### src/rtl/pipeline_hazard_ctrl.sv
// pipeline_hazard_ctrl: hazard, flush and freeze sequencing for the IF/ID,
// ID/EX and EX/MEM pipeline registers of a 5-stage in-order pipe.
// Optional feature macro: FORWARDING_EN. When it is defined, EX-stage operand
// forwarding selects are driven and only load-use dependences stall. When it
// is undefined, forwarding selects stay 00 and any RAW dependence on a value
// still in flight (EX, MEM or WB) stalls.
module pipeline_hazard_ctrl #(
    parameter int unsigned RA_W     = 3,
    parameter int unsigned MAX_WAIT = 15,
    parameter int unsigned CNT_W    = 16
) (
    input  logic             clk,
    input  logic             rst,
    input  logic [RA_W-1:0]  id_rs_i,
    input  logic [RA_W-1:0]  id_rt_i,
    input  logic             id_uses_rt_i,
    input  logic [RA_W-1:0]  ex_rs_i,
    input  logic [RA_W-1:0]  ex_rt_i,
    input  logic [RA_W-1:0]  ex_reg_write_i,
    input  logic             ex_wb_we_i,
    input  logic             ex_mem_read_i,
    input  logic [RA_W-1:0]  mem_reg_write_i,
    input  logic             mem_wb_we_i,
    input  logic [RA_W-1:0]  wb_reg_write_i,
    input  logic             wb_wb_we_i,
    input  logic             mem_pc_src_i,
    input  logic             mem_zero_i,
    input  logic             mem_busy_i,
    output logic             pc_write_o,
    output logic             ifid_write_o,
    output logic             idex_write_o,
    output logic             exmem_write_o,
    output logic             ifid_flush_o,
    output logic             idex_bubble_o,
    output logic             exmem_bubble_o,
    output logic [1:0]       fwd_a_o,
    output logic [1:0]       fwd_b_o,
    output logic [1:0]       state_o,
    output logic [CNT_W-1:0] stall_cnt_o,
    output logic [CNT_W-1:0] flush_cnt_o,
    output logic             err_o
);

    localparam int unsigned WAIT_W = $clog2(MAX_WAIT + 1);

    typedef enum logic [1:0] {
        ST_RUN   = 2'b00,
        ST_WAIT  = 2'b01,
        ST_FLUSH = 2'b10
    } state_e;

    state_e             state_q,     state_d;
    logic [WAIT_W-1:0]  wait_cnt_q,  wait_cnt_d;
    logic [CNT_W-1:0]   stall_cnt_q, stall_cnt_d;
    logic [CNT_W-1:0]   flush_cnt_q, flush_cnt_d;
    logic               err_q,       err_d;

    logic               hazard;
    logic               taken;
    logic               stall;
    logic [1:0]         fwd_a_raw;
    logic [1:0]         fwd_b_raw;
    logic [WAIT_W-1:0]  wait_inc;

    // Register 0 is hardwired, so a write to it never creates a dependence.
    function automatic logic match(input logic [RA_W-1:0] x,
                                   input logic [RA_W-1:0] d,
                                   input logic            we);
        return we && (d != '0) && (d == x);
    endfunction

`ifdef FORWARDING_EN
    // Only a load in EX cannot be forwarded in time; everything else is bypassed.
    always_comb begin
        hazard = ex_mem_read_i &&
                 (match(id_rs_i, ex_reg_write_i, ex_wb_we_i) ||
                  (id_uses_rt_i && match(id_rt_i, ex_reg_write_i, ex_wb_we_i)));
    end

    // EX/MEM result is the younger value, so it takes precedence over MEM/WB.
    always_comb begin
        if (match(ex_rs_i, mem_reg_write_i, mem_wb_we_i))
            fwd_a_raw = 2'b10;
        else if (match(ex_rs_i, wb_reg_write_i, wb_wb_we_i))
            fwd_a_raw = 2'b01;
        else
            fwd_a_raw = 2'b00;
        if (match(ex_rt_i, mem_reg_write_i, mem_wb_we_i))
            fwd_b_raw = 2'b10;
        else if (match(ex_rt_i, wb_reg_write_i, wb_wb_we_i))
            fwd_b_raw = 2'b01;
        else
            fwd_b_raw = 2'b00;
    end
`else
    logic unused_fwd_inputs;
    assign unused_fwd_inputs = ^{ex_rs_i, ex_rt_i, ex_mem_read_i};

    // Without bypassing, ID waits until the producer has left WB; the stall
    // length (3/2/1) follows from the producer advancing one stage per stall.
    always_comb begin
        hazard = match(id_rs_i, ex_reg_write_i,  ex_wb_we_i)  ||
                 match(id_rs_i, mem_reg_write_i, mem_wb_we_i) ||
                 match(id_rs_i, wb_reg_write_i,  wb_wb_we_i)  ||
                 (id_uses_rt_i &&
                  (match(id_rt_i, ex_reg_write_i,  ex_wb_we_i)  ||
                   match(id_rt_i, mem_reg_write_i, mem_wb_we_i) ||
                   match(id_rt_i, wb_reg_write_i,  wb_wb_we_i)));
        fwd_a_raw = 2'b00;
        fwd_b_raw = 2'b00;
    end
`endif

    assign taken = mem_pc_src_i && mem_zero_i;
    // The cycle after a flush ID holds a NOP, so its register fields are stale.
    assign stall = hazard && (state_q != ST_FLUSH);

    // Per-cycle stage controls; priority is reset, freeze, taken branch, stall.
    always_comb begin
        pc_write_o     = 1'b1;
        ifid_write_o   = 1'b1;
        idex_write_o   = 1'b1;
        exmem_write_o  = 1'b1;
        ifid_flush_o   = 1'b0;
        idex_bubble_o  = 1'b0;
        exmem_bubble_o = 1'b0;
        fwd_a_o        = fwd_a_raw;
        fwd_b_o        = fwd_b_raw;
        if (rst) begin
            ifid_flush_o   = 1'b1;
            idex_bubble_o  = 1'b1;
            exmem_bubble_o = 1'b1;
            fwd_a_o        = 2'b00;
            fwd_b_o        = 2'b00;
        end else if (mem_busy_i) begin
            pc_write_o    = 1'b0;
            ifid_write_o  = 1'b0;
            idex_write_o  = 1'b0;
            exmem_write_o = 1'b0;
        end else if (taken) begin
            ifid_flush_o   = 1'b1;
            idex_bubble_o  = 1'b1;
            exmem_bubble_o = 1'b1;
        end else if (stall) begin
            pc_write_o    = 1'b0;
            ifid_write_o  = 1'b0;
            idex_bubble_o = 1'b1;
        end
    end

    assign wait_inc = (wait_cnt_q == WAIT_W'(MAX_WAIT)) ? wait_cnt_q : wait_cnt_q + 1'b1;

    // Next state, watchdog and saturating event counters.
    always_comb begin
        state_d     = ST_RUN;
        wait_cnt_d  = '0;
        stall_cnt_d = stall_cnt_q;
        flush_cnt_d = flush_cnt_q;
        err_d       = err_q;
        if (mem_busy_i) begin
            state_d    = ST_WAIT;
            wait_cnt_d = wait_inc;
            if (wait_inc == WAIT_W'(MAX_WAIT))
                err_d = 1'b1;
        end else if (taken) begin
            state_d = ST_FLUSH;
            if (flush_cnt_q != '1)
                flush_cnt_d = flush_cnt_q + 1'b1;
        end else if (stall) begin
            if (stall_cnt_q != '1)
                stall_cnt_d = stall_cnt_q + 1'b1;
        end
    end

    // State register with synchronous reset.
    always_ff @(posedge clk) begin
        if (rst) begin
            state_q     <= ST_RUN;
            wait_cnt_q  <= '0;
            stall_cnt_q <= '0;
            flush_cnt_q <= '0;
            err_q       <= 1'b0;
        end else begin
            state_q     <= state_d;
            wait_cnt_q  <= wait_cnt_d;
            stall_cnt_q <= stall_cnt_d;
            flush_cnt_q <= flush_cnt_d;
            err_q       <= err_d;
        end
    end

    assign state_o     = state_q;
    assign stall_cnt_o = stall_cnt_q;
    assign flush_cnt_o = flush_cnt_q;
    assign err_o       = err_q;

endmodule

### config.mk
export PLATFORM = ihp-sg13g2
export DESIGN_NAME = pipeline_hazard_ctrl
export DESIGN_NICKNAME = d
export VERILOG_FILES = /design/src/rtl/pipeline_hazard_ctrl.sv
export SDC_FILE = /design/constraint.sdc
export NUM_CORES = 1
export LEC_CHECK = 0
export ABC_AREA = 0
export BUFFER_PORTS_ARGS = -buffer_cell sg13g2_buf_2
export CAP_MARGIN = 25
export CORE_MARGIN = 24
export CORE_UTILIZATION = 47
export CTS_CLUSTER_DIAMETER = 40
export CTS_CLUSTER_SIZE = 7
export DETAILED_ROUTE_END_ITERATION = 16
export GPL_TIMING_DRIVEN = 0
export HOLD_SLACK_MARGIN = 0.05
export PLACE_DENSITY = 0.81
export SETUP_SLACK_MARGIN = 0.5
export SYNTH_ARGS = -nofsm -noshare
export SYNTH_HDL_FRONTEND = slang
export SYNTH_SLANG_ARGS = --single-unit
### constraint.sdc
create_clock -name clk -period 1.4 [get_ports clk]
set_input_delay 0.14 -clock clk [delete_from_list [all_inputs] [get_ports clk]]
set_output_delay 0.14 -clock clk [all_outputs]
set_load 0.01 [all_outputs]
After elaboration in Yosys (flattened, before gate mapping)
Cells that the tools add are included.

Bits in registers: 39. Input port bits: 31. Output and inout bits: 46. Word-level logic and storage cells: 63.

Add/sub/neg operators: 3. Equal/unequal tests: 11. Mux-type cells: 16. Bitwise gates (word level): 2. Reductions and logical operators: 25.

Operators with widths (number): $add 16x1->16 const B (2); $ne 16x16->1 const B (2); $eq 3x3->1 (6); $mux 1 (14); $logic_and 1x1->1 (12); $reduce_bool 3->1 (3); $eq 4x4->1 const B (2); $logic_or 1x1->1 (5); $add 4x1->4 const B (1); $mux 4 (1); $reduce_and 4->1 (1); $reduce_or 2->1 (2); $reduce_and 3->1 (1); $mux 2 (1); $ne 2x2->1 const B (1); $not 1->1 (2); $reduce_and 2->1 (1).

Depth between registers and ports, before layout
Gate-level depths: netlist (run 1).

Depth in word-level cells: 12. Gate-level depth with buffers: 8. Depth with buffers taken out: 7.

Least setup slack after synthesis (run 1)
No wires, ideal clock.

Path type: register to register. Start point: reg flush_cnt_q[1], in the netlist flush_cnt_o[1]. End point: reg flush_cnt_q[12], in the netlist flush_cnt_o[12]. Setup time: 0.122 ns. Data arrival time: 1.247 ns. Setup slack: 0.030 ns. Cell stages (with the launch flop): 8. Buffers on the path: 0. Period minus slack after synthesis: 1.370 ns. Path through: dfrbpq_1 -> and4_2 -> and4_2 -> nand4_1 -> nor2_2 -> nand4_1 -> xor2_1 -> nor2_1.

Longest elaborated chain between the ends: 2. Elaborated cells between the ends (all ways): 3. Classes of those cells: add/sub (1); eq/ne (1); reduce/logical (1).

Ends and longest elaborated chain: from (decl) (line 55) `logic [CNT_W-1:0] flush_cnt_q, flush_cnt_d;`; from (signal assigned) (line 187) `flush_cnt_q <= flush_cnt_d;`; branches (longest 2 deep; another with $add 16x1->16).

Parallel ways; which one is timed is not known. A chain may end at the register's enable or synchronous reset.

Worst setup path after layout (run 1)
Start point: reg stall_cnt_q[10], in the netlist stall_cnt_o[10]. End point: reg stall_cnt_q[12], in the netlist stall_cnt_o[12].

Longest elaborated chain between the ends: 2. Elaborated cells between the ends (all ways): 3. Classes of those cells: add/sub (1); eq/ne (1); reduce/logical (1).

Ends and longest elaborated chain: from (decl) (line 54) `logic [CNT_W-1:0] stall_cnt_q, stall_cnt_d;`; from (signal assigned) (line 186) `stall_cnt_q <= stall_cnt_d;`; branches (longest 2 deep; another with $add 16x1->16).

Parallel ways; which one is timed is not known.

==> impl_metrics.sql, run 1 <==
INSERT INTO impl_metrics (metric_group, metric, value, unit) VALUES
('place', 'gp_congestion', '0.543', ''),
('global_routing', 'maximum_number_of_pins_on_one_net_before_global_route_repair', '9', ''),
('timing', 'timing.fmax', '668', 'MHz'),
('drt', 'drt-total-wl', '10700', 'um'),
('place', 'place_worst_setup_slack', '-0.271', 'ns'),
('cts', 'htree_depth', '3', ''),
('drt', 'dr.pass1.iters', '4', ''),
('die', 'ios', '77', ''),
('die', 'die_area', '20000', 'um^2'),
('drt', 'drt-wirelength-per-cell', '24.2', 'um'),
('global_routing', 'grt_first_pass_wirelength', '15900', 'um'),
('global_routing', 'grt_use_total', '7.31', '%'),
('cts', 'clock_network_latency_to_the_later_pin_of_the_worst_skew_pair', '0.23', 'ns'),
('power_and_ir_drop', 'total_leakage_power', '0.182', 'uW'),
('worst_setup_path', 'worst-endpoint-arrival', '1.60', 'ns'),
('worst_setup_path', 'worst_setup_path_start_kind', 'register', ''),
('logic_synthesis', 'commonest_cells_in_the_synthesized_netlist', 'sg13g2_dfrbpq_1, sg13g2_nor2_1, sg13g2_xor2_1', ''),
('drt', 'remaining_antenna_violation_count', '0', ''),
('finish', 'postLayoutCellArea', '6350', 'um^2'),
('logic_synthesis', 'synthesis_warning_total', '1', ''),
('timing', 'max_fanout_violation_count', '0', ''),
('timing', 'finalCriticalPeriod', '1.50', 'ns'),
('global_routing', 'grt_overflow_total', '0', ''),
('cts', 'buffers_from_clock_root_to_sink_at_most', '2', ''),
('timing', 'timing.clock.skew', '0.00819', 'ns'),
('timing', 'period_share', '107', '%'),
('die', 'die_height', '142', 'um'),
('job', 'drv.max_cap_violation_count', '0', ''),
('logic_synthesis', 'synth_most_common_cell', 'sg13g2_dfrbpq_1', ''),
('global_routing', 'grt_antenna_before_repair', '0', ''),
('finish', 'post_route_cells_drive_above_1_share', '34.3', '%'),
('cts', 'tritoncts', 'done', ''),
('timing', 'rsz_0062_raised_after_global_routing', 'true', ''),
('timing', 'worst_slack', '-0.0974', 'ns'),
('place', 'place_inst', '363', ''),
('cts', 'clock_tree.root_cell', 'sg13g2_buf_4', ''),
('power_and_ir_drop', 'worst_ir_drop_vdd', '4.10', 'mV'),
('finish', 'layout.cells.non_filler', '440', ''),
('status', 'violations', 'negative setup slack', ''),
('cts', 'cts_sinks', '39', ''),
('timing', 'number_of_endpoints_failing_setup_at_the_final_stage', '7', ''),
('cts', 'clk_transition_reported_paths', '0.05', 'ns'),
('finish', 'antennaDiodeCount', '0', ''),
('logic_synthesis', 'postSynthRegisterBits', '39', ''),
('logic_synthesis', 'post_synth_inst_count', '252', ''),
('timing', 'transition_time_at_the_pin_with_the_least_slew_margin', '0.230', 'ns'),
('die', 'tapCellCount', '0', ''),
('die', 'floorplan.core_area', '8450', 'um^2'),
('power_and_ir_drop', 'pwr_density', '372', 'nW/um^2'),
('timing', 'worst_slew_margin_rel', '90.8', '%'),
('logic_synthesis', 'synth_top_cell_by_area', 'sg13g2_dfrbpq_1', ''),
('drt', 'via_per_inst', '5.24', ''),
('logic_synthesis', 'syn_area_per_cell', '16.3', 'um^2'),
('place', 'number_of_port_buffers', '64', ''),
('place', 'place_area', '5090', 'um^2'),
('logic_synthesis', 'netlist_top_cells_area', 'sg13g2_dfrbpq_1, sg13g2_xor2_1, sg13g2_nor2_1', ''),
('die', 'die_w', '142', 'um'),
('finish', 'fin_nets', '466', ''),
('drt', 'route.detailed.drc', '0', ''),
('timing', 'finalSetupTns', '-0.198', 'ns'),
('cts', 'cts_inserted_buffers', '9', ''),
('drt', 'via_count', '2307', ''),
('logic_synthesis', 'synth-seq-area-share', '46.5', '%'),
('status', 'status', 'complete, but fails checks', ''),
('timing', 'report.final.hold_viol_count', '0', ''),
('timing', 'maxSlewViolCount', '0', ''),
('finish', 'layout.core_utilization', '75.2', '%'),
('finish', 'area_delta_synth_final', '54.5', '%'),
('worst_setup_path', 'cp_max_fo', '2', ''),
('min_path', 'hp-class', 'in -> reg', ''),
('worst_setup_path', 'critical_path_rt', '1.50', 'ns');
==> placed cells by master, fill, tap and decap left out, types with 9 or more instances in the layout <==
| cell type | n |
|---|---|
| sg13g2_buf_1 | 65 |
| sg13g2_nor2b_1 | 16 |
| sg13g2_buf_2 | 64 |
| sg13g2_xnor2_1 | 9 |
| sg13g2_dfrbpq_2 | 20 |
| sg13g2_dfrbpq_1 | 19 |
| sg13g2_mux2_1 | 12 |
| sg13g2_buf_4 | 9 |
| sg13g2_buf_8 | 14 |
| sg13g2_xor2_1 | 22 |
| sg13g2_tiehi | 39 |
| sg13g2_nand2_2 | 9 |
| sg13g2_and4_1 | 9 |
| sg13g2_nor2_1 | 27 |
| sg13g2_nand3_1 | 14 |
==> what timing repair did <==
item | in CTS | in global routing
endpoints found under the setup margin | 38 | 37
pin swaps | 37 | 22
setup buffers | 46 | 15
resized for setup | 59 | 23
==> layer usage <==
layer | vias to the layer above | global-route usage [%] | routed length, um | part of all wire (%)
Metal5 | - | 0 | 1 | 0.0094
Metal3 | 64 | 10.3 | 4180 | 39
Metal4 | 2 | 0.0703 | 283 | 2.7
Metal2 | 1018 | 20.0 | 6200 | 58
Metal1 | 1223 | - | - | -
==> worst max-delay path, cell delays in order, from the launching register on <==
cell             delay, ns
sg13g2_dfrbpq_2       0.19
sg13g2_and4_1         0.11
sg13g2_and3_1         0.09
sg13g2_buf_1          0.07
sg13g2_buf_1          0.07
sg13g2_buf_2          0.07
sg13g2_buf_2          0.07
sg13g2_nand2_2        0.03
sg13g2_nand4_1        0.10
sg13g2_buf_2          0.12
sg13g2_buf_2          0.08
sg13g2_nor4_2         0.16
sg13g2_mux2_1         0.20
==> per-stage QoR <==
stage | hold WS, ns | total power, uW
2_1_floorplan | 0.199 | 1640
3_3_place_gp | 0.282 | 1710
3_5_place_dp | 0.300 | 1720
4_1_cts | 0.0814 | 2340
5_1_grt | 0.0665 | 2450
6_report | 0.0853 | 2360
==> logic make-up (layout without fill, tap and decap cells) <==
kind of cell	after synthesis	count (layout)	share of synthesized area, %
flip-flops	39	39	46.5
other	2	43	0.353
AO/OA/AOI/OAI	18	18	4.37
AND/OR/NAND/NOR	130	130	29.3
buffers and inverters	20	167	3.27
multiplexers	12	12	5.30
XOR/XNOR	31	31	10.9
==> final cells by class <==
class	instances	area [um^2]	share of cell area, %
flip-flops and latches	39	1950	30.7
multi-input cells	191	2220	34.9
repair buffers	131	1560	24.5
clock inverters	1	5.44	0.0857
inverters	7	38.1	0.600
tie cells	43	312	4.91
plain buffers	13	98.0	1.54
clock buffers	15	174	2.74
==> final timing paths <==
check	from	endpoint	slack [ns]	cells past startpoint
min reg2reg	err_o	err_o	0.31	2
max reg2reg	stall_cnt_o[10]	stall_cnt_o[12]	-0.1	12
max	stall_cnt_o[10]	stall_cnt_o[12]	-0.1	12
min	mem_pc_src_i	state_o[1]	0.09	3
==> where the power goes <==
part	internal (uW)	total [uW]	switching [uW]
clock	286	548	262
sequential	1520	1520	4.30
combinational	159	292	132
total	1960	2360	399
==> state kept, by name (all words and copies together) (netlist names) <==
name / count
err_o: 1
flush_cnt_o: 16
stall_cnt_o: 16
state_o: 2
wait_cnt_q: 4
(Power assumes the default switching activity.)
==> run 2, diff against run 1 <==
--- a/config.mk
+++ b/config.mk
@@ -8,14 +8,16 @@
 export ABC_AREA = 0
 export BUFFER_PORTS_ARGS = -buffer_cell sg13g2_buf_2
 export CAP_MARGIN = 25
+export CELL_PAD_IN_SITES_DETAIL_PLACEMENT = 0
+export CELL_PAD_IN_SITES_GLOBAL_PLACEMENT = 1
 export CORE_MARGIN = 24
-export CORE_UTILIZATION = 47
+export CORE_UTILIZATION = 37
 export CTS_CLUSTER_DIAMETER = 40
 export CTS_CLUSTER_SIZE = 7
 export DETAILED_ROUTE_END_ITERATION = 16
 export GPL_TIMING_DRIVEN = 0
 export HOLD_SLACK_MARGIN = 0.05
-export PLACE_DENSITY = 0.81
+export PLACE_DENSITY = 0.82
 export SETUP_SLACK_MARGIN = 0.5
 export SYNTH_ARGS = -nofsm -noshare
 export SYNTH_HDL_FRONTEND = slang
==> run 2 against run 1 <==
  * The flow now finishes without violations
  * Routed wire length down 5.4%
  * First-iteration DRC count down 32%
  * Critical path type unchanged
  * Count of clock-buffer cells in the layout down 1
  * Combinational power up 3%
==> impl_metrics.sql, run 2 (synthesized netlist as in run 1, its figures left out) <==
INSERT INTO impl_metrics (metric_group, metric, value, unit) VALUES
('status', 'status', 'completed', ''),
('worst_setup_path', 'critPathMaxStageDelay', '0.22', 'ns'),
('place', 'detailedPlacementHpwl', '6980', 'um'),
('cts', 'buffers_from_clock_root_to_sink_at_most', '2', ''),
('global_routing', 'grt_antenna_before_repair', '0', ''),
('timing', 'report.final.hold_viol_count', '0', ''),
('power_and_ir_drop', 'power_frac_seq', '64.1', '%'),
('drt', 'route.detailed.drc', '0', ''),
('worst_setup_path', 'worstSetupPathType', 'reg -> reg', ''),
('die', 'floorplan.core_area', '10700', 'um^2'),
('global_routing', 'maximum_number_of_pins_on_one_net_before_global_route_repair', '9', ''),
('drt', 'via_per_inst', '5.13', ''),
('place', 'gp_congestion', '0.544', ''),
('worst_setup_path', 'crit_path_cell_trace', 'and4_1 -> and2_2 -> and3_1 -> a221oi_1 -> buf_2 -> buf_8 -> and3_1 -> mux2_1', ''),
('die', 'tapCellCount', '0', ''),
('timing', 'period_share', '95.1', '%'),
('global_routing', 'grt_first_pass_wirelength', '15500', 'um'),
('min_path', 'hp-class', 'in -> reg', ''),
('worst_setup_path', 'worst_setup_path_start_kind', 'register', ''),
('worst_setup_path', 'r2r-start', 'stall_cnt_o[3]', ''),
('worst_setup_path', 'setup.worst_path.start', 'stall_cnt_o[3]', ''),
('drt', 'drt_iter0_markers', '125', ''),
('place', 'place_area', '5090', 'um^2'),
('worst_setup_path', 'worstRegToRegCells', '8', ''),
('worst_setup_path', 'worst-endpoint-arrival', '1.45', 'ns'),
('finish', 'register_area', '1950', 'um^2'),
('worst_setup_path', 'cp_max_fo', '8', ''),
('worst_setup_path', 'slowest_cell_on_crit_path', 'sg13g2_a221oi_1', ''),
('cts', 'clock_network_latency_to_the_later_pin_of_the_worst_skew_pair', '0.23', 'ns'),
('power_and_ir_drop', 'psw', '406', 'uW'),
('timing', 'finalCriticalPeriod', '1.33', 'ns'),
('finish', 'antennaDiodeCount', '0', ''),
('timing', 'timing.fmax', '751', 'MHz'),
('drt', 'remaining_antenna_violation_count', '0', ''),
('worst_setup_path', 'endpoint_kind', 'register', ''),
('finish', 'fin_nets', '462', ''),
('cts', 'tritoncts', 'done', ''),
('finish', 'area_delta_synth_final', '53.4', '%'),
('place', 'place_worst_setup_slack', '-0.280', 'ns'),
('die', 'ios', '77', ''),
('worst_setup_path', 'timing.critical_path.mode_cell', 'sg13g2_and3_1', ''),
('worst_setup_path', 'critical_path.top_delay_family', 'simple AND/OR/NAND/NOR gates', ''),
('finish', 'postLayoutCellArea', '6310', 'um^2'),
('timing', 'worst_slack', '0.0688', 'ns'),
('finish', 'most_common_library_cell_in_the_layout_ignoring_fill_and_taps', 'sg13g2_buf_2', ''),
('finish', 'layout_common_cells', 'sg13g2_buf_2, sg13g2_buf_1, sg13g2_tiehi', ''),
('finish', 'fillerInstances', '589', ''),
('cts', 'quantity_of_hold_fixing_buffers_added_after_cts', '0', ''),
('finish', 'post_route_cells_drive_above_1_share', '33.6', '%'),
('power_and_ir_drop', 'report.power.total', '2370', 'uW'),
('power_and_ir_drop', 'int_power', '1970', 'uW'),
('worst_setup_path', 'r2r_slack', '0.07', 'ns'),
('timing', 'timing.clock.skew', '0.00564', 'ns'),
('drt', 'drt-total-wl', '10100', 'um'),
('die', 'die_w', '153', 'um'),
('worst_setup_path', 'timing.critical_path.depth', '8', ''),
('worst_setup_path', 'reg2reg_to', 'stall_cnt_o[6]', ''),
('timing', 'transition_time_at_the_pin_with_the_least_slew_margin', '0.228', 'ns'),
('worst_setup_path', 'worst-path-buf-inv', '2', ''),
('timing', 'max_fanout_violation_count', '0', ''),
('power_and_ir_drop', 'worst_ir_drop_vdd', '3.68', 'mV'),
('power_and_ir_drop', 'share_clk_of_total_power', '23.2', '%'),
('power_and_ir_drop', 'total_leakage_power', '0.316', 'uW'),
('finish', 'layout.core_utilization', '58.8', '%'),
('global_routing', 'grt_overflow_total', '0', ''),
('die', 'die_height', '153', 'um'),
('cts', 'clk_transition_reported_paths', '0.04', 'ns'),
('cts', 'clock_tree.root_cell', 'sg13g2_buf_4', ''),
('cts', 'htree_depth', '3', ''),
('drt', 'via_count', '2231', ''),
('cts', 'cts_inserted_buffers', '9', ''),
('die', 'die_area', '23500', 'um^2'),
('timing', 'number_of_endpoints_failing_setup_at_the_final_stage', '0', ''),
('timing', 'rsz_0062_raised_after_global_routing', 'true', ''),
('drt', 'dr.pass1.iters', '4', ''),
('drt', 'drt-wirelength-per-cell', '23.2', 'um'),
('job', 'drv.max_cap_violation_count', '0', ''),
('timing', 'maxSlewViolCount', '0', ''),
('power_and_ir_drop', 'pwr-share-comb', '12.6', '%'),
('worst_setup_path', 'cp-endpoint', 'stall_cnt_o[6]', ''),
('finish', 'area_of_the_multi_input_gates', '2200', 'um^2'),
('timing', 'worst_slew_margin_rel', '90.9', '%'),
('die', 'placementRows', '27', ''),
('power_and_ir_drop', 'power_switching_share', '17.1', '%'),
('place', 'number_of_port_buffers', '64', ''),
('power_and_ir_drop', 'pwr_density', '376', 'nW/um^2'),
('worst_setup_path', 'critical_path_rt', '1.52', 'ns'),
('global_routing', 'grt_use_total', '5.92', '%'),
('die', 'floorplan.initialDensity', '38.3', '%'),
('global_routing', 'grt_pass1_vias', '2308', ''),
('timing', 'finalSetupTns', '0', 'ns'),
('cts', 'cts_sinks', '39', '');
## run 2: cell count changes in the layout (fill, tap and decap cells not counted)
| cell | before | now |
|---|---|---|
| sg13g2_buf_1 | 65 | 62 |
| sg13g2_buf_16 | 7 | 8 |
| sg13g2_buf_2 | 64 | 63 |
| sg13g2_buf_8 | 14 | 12 |
| sg13g2_nand2_1 | 3 | 5 |
| sg13g2_nand2_2 | 9 | 7 |
| sg13g2_nand2b_1 | 3 | 2 |
| sg13g2_nand2b_2 | 1 | 2 |
| sg13g2_nor2_1 | 27 | 28 |
| sg13g2_nor2_2 | 8 | 7 |
| sg13g2_nor3_1 | 7 | 8 |
| sg13g2_nor3_2 | 8 | 7 |
## run 2: cell type report
class                   count  area share (%)
clock inverters             1          0.0863
inverters                   7           0.604
tie cells                  43            4.95
multi-input cells         191            35.0
plain buffers              13            1.55
repair buffers            127            24.3
flip-flops and latches     39            30.9
clock buffers              14            2.65
## run 2: metal layers
layer	vias to the layer above	routed length (um)	GRT usage, %
Metal3	28	4120	8.68
Metal5	-	0	0
Metal1	1209	-	-
Metal4	0	158	0.135
Metal2	994	5810	15.7
## run 2: power groups by stage
stage	registers (uW)	logic, uW	clock network (uW)
after global placement	1540	169	0
after detailed placement	1540	176	0
final	1520	300	551
after global routing	1520	327	627
after floorplan	1540	98.4	0
after CTS	1520	265	568
## run 2: repair_timing
item	4_1_cts	5_1_grt
pin swaps	40	22
setup endpoints to repair	39	37
setup buffers	44	13
gates resized for setup	50	25
## run 2: worst min path at each step
stage,start,to,slack (ns),cells after the start
CTS,mem_busy_i,state_o[1],0.07,2
detailed placement,flush_cnt_o[15],flush_cnt_o[15],0.30,2
global placement,err_o,err_o,0.28,2
floorplan,mem_busy_i,state_o[1],0.20,1
global route,mem_busy_i,state_o[1],0.07,2
finish,mem_busy_i,state_o[1],0.09,2
## run 2: per-stage QoR
stage,hold WS (ns),cells
floorplan,0.199,293
global placement,0.283,357
detailed placement,0.300,363
CTS,0.0749,422
global route,0.0748,435
finish,0.0875,435
## run 2: worst register-to-register path, delay by kind of cell (launching register included)
| family | cells | stage delay [ns] |
|---|---|---|
| and+or+nand+nor | 4 | 0.44 |
| muxes | 1 | 0.15 |
| AOI/OAI and AO/OA | 1 | 0.22 |
| DFF | 1 | 0.19 |
| buffers and inverters | 2 | 0.23 |
